### src/rtl/rob_recovery_ctrl_if.sv
// ----------------------------------------------------------------------------
// rob_recovery_ctrl_if
// Bundles every signal between the mispredict-recovery sequencer and its
// neighbours (branch resolution, ROB, free list, map table).
//
// Port summary (as seen from the recovery controller, modport master):
//   in : en, rollback_req, rollback_idx, rob_tail,
//        walk_T, walk_T_old, walk_dest, free_ready
//   out: rollback_en, rollback_idx_out, walk_idx,
//        free_en, free_T,
//        map_restore_en, map_restore_dest, map_restore_T,
//        stall_dispatch, busy, done
// The slave modport is the mirror image used by the surrounding logic.
// ----------------------------------------------------------------------------
interface rob_recovery_ctrl_if #(
    parameter int NUM_ROB        = 32,
    parameter int NUM_PR         = 64,
    parameter int NUM_ARCH_TABLE = 32
);
    localparam int RW = $clog2(NUM_ROB);
    localparam int PW = $clog2(NUM_PR);
    localparam int AW = $clog2(NUM_ARCH_TABLE);

    logic          en;
    logic          rollback_req;
    logic [RW-1:0] rollback_idx;
    logic [RW-1:0] rob_tail;
    logic [PW-1:0] walk_T;
    logic [PW-1:0] walk_T_old;
    logic [AW-1:0] walk_dest;
    logic          free_ready;

    logic          rollback_en;
    logic [RW-1:0] rollback_idx_out;
    logic [RW-1:0] walk_idx;
    logic          free_en;
    logic [PW-1:0] free_T;
    logic          map_restore_en;
    logic [AW-1:0] map_restore_dest;
    logic [PW-1:0] map_restore_T;
    logic          stall_dispatch;
    logic          busy;
    logic          done;

    modport master (
        input  en, rollback_req, rollback_idx, rob_tail,
               walk_T, walk_T_old, walk_dest, free_ready,
        output rollback_en, rollback_idx_out, walk_idx,
               free_en, free_T,
               map_restore_en, map_restore_dest, map_restore_T,
               stall_dispatch, busy, done
    );

    modport slave (
        output en, rollback_req, rollback_idx, rob_tail,
               walk_T, walk_T_old, walk_dest, free_ready,
        input  rollback_en, rollback_idx_out, walk_idx,
               free_en, free_T,
               map_restore_en, map_restore_dest, map_restore_T,
               stall_dispatch, busy, done
    );
endinterface

### src/rtl/rob_recovery_ctrl.sv
// ----------------------------------------------------------------------------
// rob_recovery_ctrl
// Sequences branch-mispredict recovery: accepts one rollback request, pulses
// rollback_en to the ROB for a single cycle, then walks the squashed ROB
// entries youngest to oldest, returning each T to the free list and restoring
// map_table[dest] to T_old. Dispatch is stalled from the cycle after accept
// until the done pulse.
//
// Ports:
//   clock - rising-edge system clock
//   reset - asynchronous, active-low reset
//   bus   - rob_recovery_ctrl_if.master (request, ROB read port, free-list
//           return, map-table restore, status outputs)
// ----------------------------------------------------------------------------
module rob_recovery_ctrl #(
    parameter int NUM_ROB        = 32,
    parameter int NUM_PR         = 64,
    parameter int NUM_ARCH_TABLE = 32,
    parameter int ZERO_REG       = 31
) (
    input  logic                       clock,
    input  logic                       reset,
    rob_recovery_ctrl_if.master        bus
);
    localparam int RW = $clog2(NUM_ROB);
    localparam int PW = $clog2(NUM_PR);
    localparam int AW = $clog2(NUM_ARCH_TABLE);

    typedef enum logic [1:0] {
        IDLE  = 2'd0,
        FLUSH = 2'd1,
        WALK  = 2'd2,
        DONE  = 2'd3
    } state_t;

    state_t        state_q, state_d;
    logic [RW-1:0] branchIdx_q, branchIdx_d;
    logic [RW-1:0] walkPtr_q, walkPtr_d;
    logic [RW-1:0] count_q, count_d;

    // An entry is consumed only when enabled, walking, and the free list
    // can take the returned register this cycle.
    logic consume;
    assign consume = bus.en && (state_q == WALK) && bus.free_ready;

    // State and walk bookkeeping registers.
    always_ff @(posedge clock or negedge reset) begin
        if (!reset) begin
            state_q     <= IDLE;
            branchIdx_q <= '0;
            walkPtr_q   <= '0;
            count_q     <= '0;
        end else begin
            state_q     <= state_d;
            branchIdx_q <= branchIdx_d;
            walkPtr_q   <= walkPtr_d;
            count_q     <= count_d;
        end
    end

    // Next-state logic. Everything holds while en is low. The squash count
    // uses RW-bit wrap arithmetic, so a full ROB needs no special case.
    always_comb begin
        state_d     = state_q;
        branchIdx_d = branchIdx_q;
        walkPtr_d   = walkPtr_q;
        count_d     = count_q;
        if (bus.en) begin
            case (state_q)
                IDLE: begin
                    if (bus.rollback_req) begin
                        branchIdx_d = bus.rollback_idx;
                        walkPtr_d   = RW'(bus.rob_tail - RW'(1));
                        count_d     = RW'(bus.rob_tail - bus.rollback_idx - RW'(1));
                        state_d     = FLUSH;
                    end
                end
                FLUSH: begin
                    state_d = (count_q == '0) ? DONE : WALK;
                end
                WALK: begin
                    if (bus.free_ready) begin
                        walkPtr_d = RW'(walkPtr_q - RW'(1));
                        count_d   = RW'(count_q - RW'(1));
                        if (count_q == RW'(1)) begin
                            state_d = DONE;
                        end
                    end
                end
                DONE: begin
                    state_d = IDLE;
                end
                default: begin
                    state_d = IDLE;
                end
            endcase
        end
    end

    // Output logic. Data outputs are gated with their strobes so that they
    // read as zero whenever nothing is being returned or restored.
    always_comb begin
        bus.rollback_en      = bus.en && (state_q == FLUSH);
        bus.rollback_idx_out = branchIdx_q;
        bus.walk_idx         = walkPtr_q;
        bus.stall_dispatch   = (state_q != IDLE);
        bus.busy             = (state_q != IDLE);
        bus.done             = bus.en && (state_q == DONE);
        bus.free_en          = 1'b0;
        bus.free_T           = PW'(0);
        bus.map_restore_en   = 1'b0;
        bus.map_restore_dest = AW'(0);
        bus.map_restore_T    = PW'(0);
        if (consume && (bus.walk_dest != AW'(ZERO_REG))) begin
            bus.free_en          = 1'b1;
            bus.free_T           = bus.walk_T;
            bus.map_restore_en   = 1'b1;
            bus.map_restore_dest = bus.walk_dest;
            bus.map_restore_T    = bus.walk_T_old;
        end
    end
endmodule

### src/flat_wrapper.sv
// flat-port wrapper written by rule: the top's interface ports become plain ports
module rob_recovery_ctrl_flat 
#(
    parameter int NUM_ROB        = 32,
    parameter int NUM_PR         = 64,
    parameter int NUM_ARCH_TABLE = 32,
    parameter int ZERO_REG       = 31
)
  (clock, reset, bus_en, bus_rollback_req, bus_rollback_idx, bus_rob_tail, bus_walk_T, bus_walk_T_old, bus_walk_dest, bus_free_ready, bus_rollback_en, bus_rollback_idx_out, bus_walk_idx, bus_free_en, bus_free_T, bus_map_restore_en, bus_map_restore_dest, bus_map_restore_T, bus_stall_dispatch, bus_busy, bus_done);
  rob_recovery_ctrl_if #(.NUM_ROB(NUM_ROB), .NUM_PR(NUM_PR), .NUM_ARCH_TABLE(NUM_ARCH_TABLE)) bus_i ();
  input  logic clock;
  input  logic reset;
  input wire logic [$bits(bus_i.en)-1:0] bus_en;
  input wire logic [$bits(bus_i.rollback_req)-1:0] bus_rollback_req;
  input wire logic [$bits(bus_i.rollback_idx)-1:0] bus_rollback_idx;
  input wire logic [$bits(bus_i.rob_tail)-1:0] bus_rob_tail;
  input wire logic [$bits(bus_i.walk_T)-1:0] bus_walk_T;
  input wire logic [$bits(bus_i.walk_T_old)-1:0] bus_walk_T_old;
  input wire logic [$bits(bus_i.walk_dest)-1:0] bus_walk_dest;
  input wire logic [$bits(bus_i.free_ready)-1:0] bus_free_ready;
  output wire logic [$bits(bus_i.rollback_en)-1:0] bus_rollback_en;
  output wire logic [$bits(bus_i.rollback_idx_out)-1:0] bus_rollback_idx_out;
  output wire logic [$bits(bus_i.walk_idx)-1:0] bus_walk_idx;
  output wire logic [$bits(bus_i.free_en)-1:0] bus_free_en;
  output wire logic [$bits(bus_i.free_T)-1:0] bus_free_T;
  output wire logic [$bits(bus_i.map_restore_en)-1:0] bus_map_restore_en;
  output wire logic [$bits(bus_i.map_restore_dest)-1:0] bus_map_restore_dest;
  output wire logic [$bits(bus_i.map_restore_T)-1:0] bus_map_restore_T;
  output wire logic [$bits(bus_i.stall_dispatch)-1:0] bus_stall_dispatch;
  output wire logic [$bits(bus_i.busy)-1:0] bus_busy;
  output wire logic [$bits(bus_i.done)-1:0] bus_done;
  assign bus_i.en = bus_en;
  assign bus_i.rollback_req = bus_rollback_req;
  assign bus_i.rollback_idx = bus_rollback_idx;
  assign bus_i.rob_tail = bus_rob_tail;
  assign bus_i.walk_T = bus_walk_T;
  assign bus_i.walk_T_old = bus_walk_T_old;
  assign bus_i.walk_dest = bus_walk_dest;
  assign bus_i.free_ready = bus_free_ready;
  assign bus_rollback_en = bus_i.rollback_en;
  assign bus_rollback_idx_out = bus_i.rollback_idx_out;
  assign bus_walk_idx = bus_i.walk_idx;
  assign bus_free_en = bus_i.free_en;
  assign bus_free_T = bus_i.free_T;
  assign bus_map_restore_en = bus_i.map_restore_en;
  assign bus_map_restore_dest = bus_i.map_restore_dest;
  assign bus_map_restore_T = bus_i.map_restore_T;
  assign bus_stall_dispatch = bus_i.stall_dispatch;
  assign bus_busy = bus_i.busy;
  assign bus_done = bus_i.done;
  rob_recovery_ctrl #(.NUM_ROB(NUM_ROB), .NUM_PR(NUM_PR), .NUM_ARCH_TABLE(NUM_ARCH_TABLE), .ZERO_REG(ZERO_REG)) u_core (.clock(clock), .reset(reset), .bus(bus_i));
endmodule
### config.mk
export PLATFORM = asap7
export DESIGN_NAME = rob_recovery_ctrl_flat
export DESIGN_NICKNAME = d
export VERILOG_FILES = /design/src/rtl/rob_recovery_ctrl_if.sv /design/src/rtl/rob_recovery_ctrl.sv /design/src/flat_wrapper.sv
export SDC_FILE = /design/constraint.sdc
export NUM_CORES = 1
export LEC_CHECK = 0
export BUFFER_PORTS_ARGS = -buffer_cell BUFx2_ASAP7_75t_R
export CAP_MARGIN = 0
export CORE_UTILIZATION = 54
export CORNER = BC
export DETAILED_ROUTE_END_ITERATION = 10
export GPL_TIMING_DRIVEN = 1
export PLACE_DENSITY = 0.87
export SLEW_MARGIN = 5
export SYNTH_ARGS = -nofsm -noshare
export SYNTH_HDL_FRONTEND = slang
export SYNTH_SLANG_ARGS = --single-unit
### constraint.sdc
# times in ps, capacitances in fF
create_clock -name clock -period 480 [get_ports clock]
set_input_delay 48 -clock clock [delete_from_list [all_inputs] [get_ports clock]]
set_output_delay 48 -clock clock [all_outputs]
set_load 1 [all_outputs]
==> results_dict.tcl <==
set metrics [dict create \
    drt_wl_total_um 430 \
    avgRoutedWirePerCell_um 1.59 \
    vias 1656 \
    vias_per_cell 6.13 \
    overflow 0 \
    cts_tree "built" \
    clk_pin_slew_ps 23 \
    fin_nets 261 \
    first_iter_violations 42 \
    fin_crit_sh 0.754 \
    synthCells 153 \
    cts.sinks 17 \
    outcome "finished clean" \
    drc 0 \
    dieArea_um2 66.4 \
    gr-usage-all-layers 0.0811 \
    grt_pass1_wl_um 689 \
    portBuffers 64 \
    critPathKind "register to output pin" \
    yosys.area.top_type "DFFASRHQNx1" \
    clk_latency_ps 34 \
    max_slew_margin 0.654 \
    grt_pass1_vias 1597 \
    end_kind "output pin" \
    critPathLaunchType "register" \
    crit_slowest_cell "DFFASRHQNx1" \
    cts_root_buf "BUFx2" \
    path_delay_family "simple AND/OR/NAND/NOR gates" \
    hpwlAfterDp_um 354 \
    initial_core_util 0.564 \
    finalSetupTns_ps 0 \
    dieHeight_um 8.15 \
    clk_path_buf_depth 2 \
    ys_seq_area_frac 0.315 \
    worstPathArrival_ps 314 \
    first_pass_iters 2 \
    cpPeakStageDelay_ps 70 \
    drv_cap 0 \
    ant_nets 0 \
    yosys_register_bits 17 \
    path_cells "INVx2, AO21x2, AND3x1, AND3x1, AND2x2, BUFx2" \
    required_ps 432 \
    gp_congestion 0.515 \
    drive_gt1_frac 0.504 \
    yosys_warnings 1 \
    die_w_um 8.15 \
    htree_levels 1 \
    drv_slew 0 \
    min_path_type "input pin to async pin" \
    total_power_uw 385 \
    p_leak_nw 15.1 \
    period_needed_ps 362 \
    coreArea_um2 36.2 \
    syn_avg_cell_area_um2 0.134 \
    area_growth_pct 28.8 \
    setup_viol 0 \
    fmax_ghz 2.76 \
    worst_pin_slew_ps 111 \
    netlist.area_leader.share 0.315 \
    rsz0062_at_grt "no" \
    cts_resized 0 \
    antenna_cells 0 \
    fin_skew_ps 2.62 \
    vdd_drop_max_mv 3.60 \
    crit_fanout 19 \
    path_buf_inv 2 \
    ys_top_cells_by_area "DFFASRHQNx1, AND2x4, AND2x2, AO21x1, AND3x1" \
    hold_violations 0 \
    rows 22 \
    power_density_mw_per_mm2 14600 \
    numCtsBuffers 3 \
    cp_common_cell "AND3x1" \
    cts.hold.buffers_added 0 \
    grt_max_degree 20 \
    synth_cell_types 36 \
    postCtsSetupRepairBufs 0 \
    ios 65 \
    synthesis.area_um2 20.4 \
]
-- metal layers --
| metal | vias up | routed length, µm | GRT usage |
|---|---|---|---|
| M1 | 629 | - | - |
| M2 | 855 | 148 | 0.168 |
| M3 | 125 | 202 | 0.157 |
| M4 | 47 | 41 | 0.0260 |
| M5 | 0 | 37 | 0.0500 |
| M6 | 0 | 0 | 0 |
| M7 | - | 0 | 0 |
-- state kept, by name (all words and copies together), names as in the netlist --
signal / flops
u_core.bus.walk_idx: 5
u_core.bus.rollback_idx_out: 5
u_core.count_q: 5
u_core.state_q: 2
-- per-stage QoR --
stage	setup slack (ps)	cells	util	area (µm²)	hold slack [ps]
floorplan	261	169	-	21.1	31.1
global placement	165	266	0.714	25.9	41.9
detailed placement	159	266	0.714	25.9	41.8
CTS	119	270	0.726	26.3	18.7
global route	106	270	0.726	26.3	17.6
finish	118	270	0.726	26.3	17.8
-- cell usage after synthesis --
| cell | n |
|---|---|
| AND2x2 | 14 |
| AND2x4 | 10 |
| AND3x1 | 11 |
| AND4x1 | 4 |
| AND5x1 | 1 |
| AO21x1 | 14 |
| AO21x2 | 1 |
| AO221x1 | 1 |
| AO22x1 | 1 |
| AO32x1 | 1 |
| AOI211x1 | 3 |
| AOI21x1 | 3 |
| AOI221x1 | 1 |
| BUFx12f | 1 |
| BUFx2 | 5 |
| BUFx3 | 2 |
| BUFx4f | 1 |
| BUFx6f | 2 |
| DFFASRHQNx1 | 17 |
| FAx1 | 2 |
| INVx1 | 18 |
| INVx2 | 1 |
| MAJx2 | 2 |
| NAND2x1 | 4 |
| NAND3x1 | 1 |
| NOR2x1 | 6 |
| OA211x2 | 2 |
| OA21x2 | 6 |
| OAI21x1 | 3 |
| OAI22x1 | 2 |
| OR2x2 | 2 |
| OR3x1 | 1 |
| TIEHIx1 | 1 |
| XNOR2x1 | 1 |
| XNOR2x2 | 6 |
| XOR2x2 | 2 |
-- cells by family after synthesis --
| kind of cell | Yosys count | synth area share |
|---|---|---|
| xor+xnor | 9 | 0.0714 |
| simple gates | 54 | 0.268 |
| compound gates | 38 | 0.210 |
| flops | 17 | 0.315 |
| buf+inv | 30 | 0.101 |
| fa+ha+maj | 4 | 0.0328 |
| other cells | 1 | 0.00214 |
-- placed cells by master, fill, tap and decap left out, types with 2 or more instances in the layout --
cell type	n
AND2x4	10
AND4x1	4
AO21x1	14
AND2x2	14
AOI21x1	3
AOI211x1	3
OA211x2	2
AND3x1	11
OAI21x1	3
BUFx2	67
OAI22x1	2
MAJx2	2
NOR2x1	6
FAx1	2
TIEHIx1	17
XNOR2x2	6
INVx1	18
DFFASRHQNx1	17
NAND2x1	4
OR2x2	2
OA21x2	6
XOR2x2	2
-- power breakdown --
group / internal (mW) / switching, mW
clock network: 0.0225 / 0.0179
logic: 0.118 / 0.102
registers: 0.0913 / 0.0336
-- worst register-to-register path, stage delays in order (launching register included) --
cell         delay, ps
DFFASRHQNx1         80
INVx1               44
OA211x2             37
OA211x2             28
AND4x1              18
AOI211x1            11
-- cell type report --
cell class,instances,area (µm²)
multi-input cells,105,11.9
tie cells,17,0.744
flip-flops and latches,17,6.44
well taps,44,1.28
fillers,215,9.93
clock buffers,4,0.452
inverters,19,0.846
repair buffers,64,4.67
-- final timing paths --
kind | from | end | slack (ps) | cells after the start
worst max-delay path | u_core.state_q[1]$_DFFE_PN0P_ | bus_free_T[4] | 118 | 6
worst min-delay path | reset | u_core.bus.rollback_idx_out[3]$_DFFE_PN0P_ | 18 | 1
worst max register to register | u_core.state_q[0]$_DFFE_PN0P_ | u_core.bus.walk_idx[4]$_DFFE_PN0P_ | 250 | 5
worst min register to register | u_core.count_q[1]$_DFFE_PN0P_ | u_core.count_q[1]$_DFFE_PN0P_ | 42 | 1
max in group asynchronous | reset | u_core.bus.walk_idx[2]$_DFFE_PN0P_ | 449 | 1
min in group clock | bus_rollback_idx[2] | u_core.bus.rollback_idx_out[2]$_DFFE_PN0P_ | 26 | 2
Power figures use the tool's default switching activity.
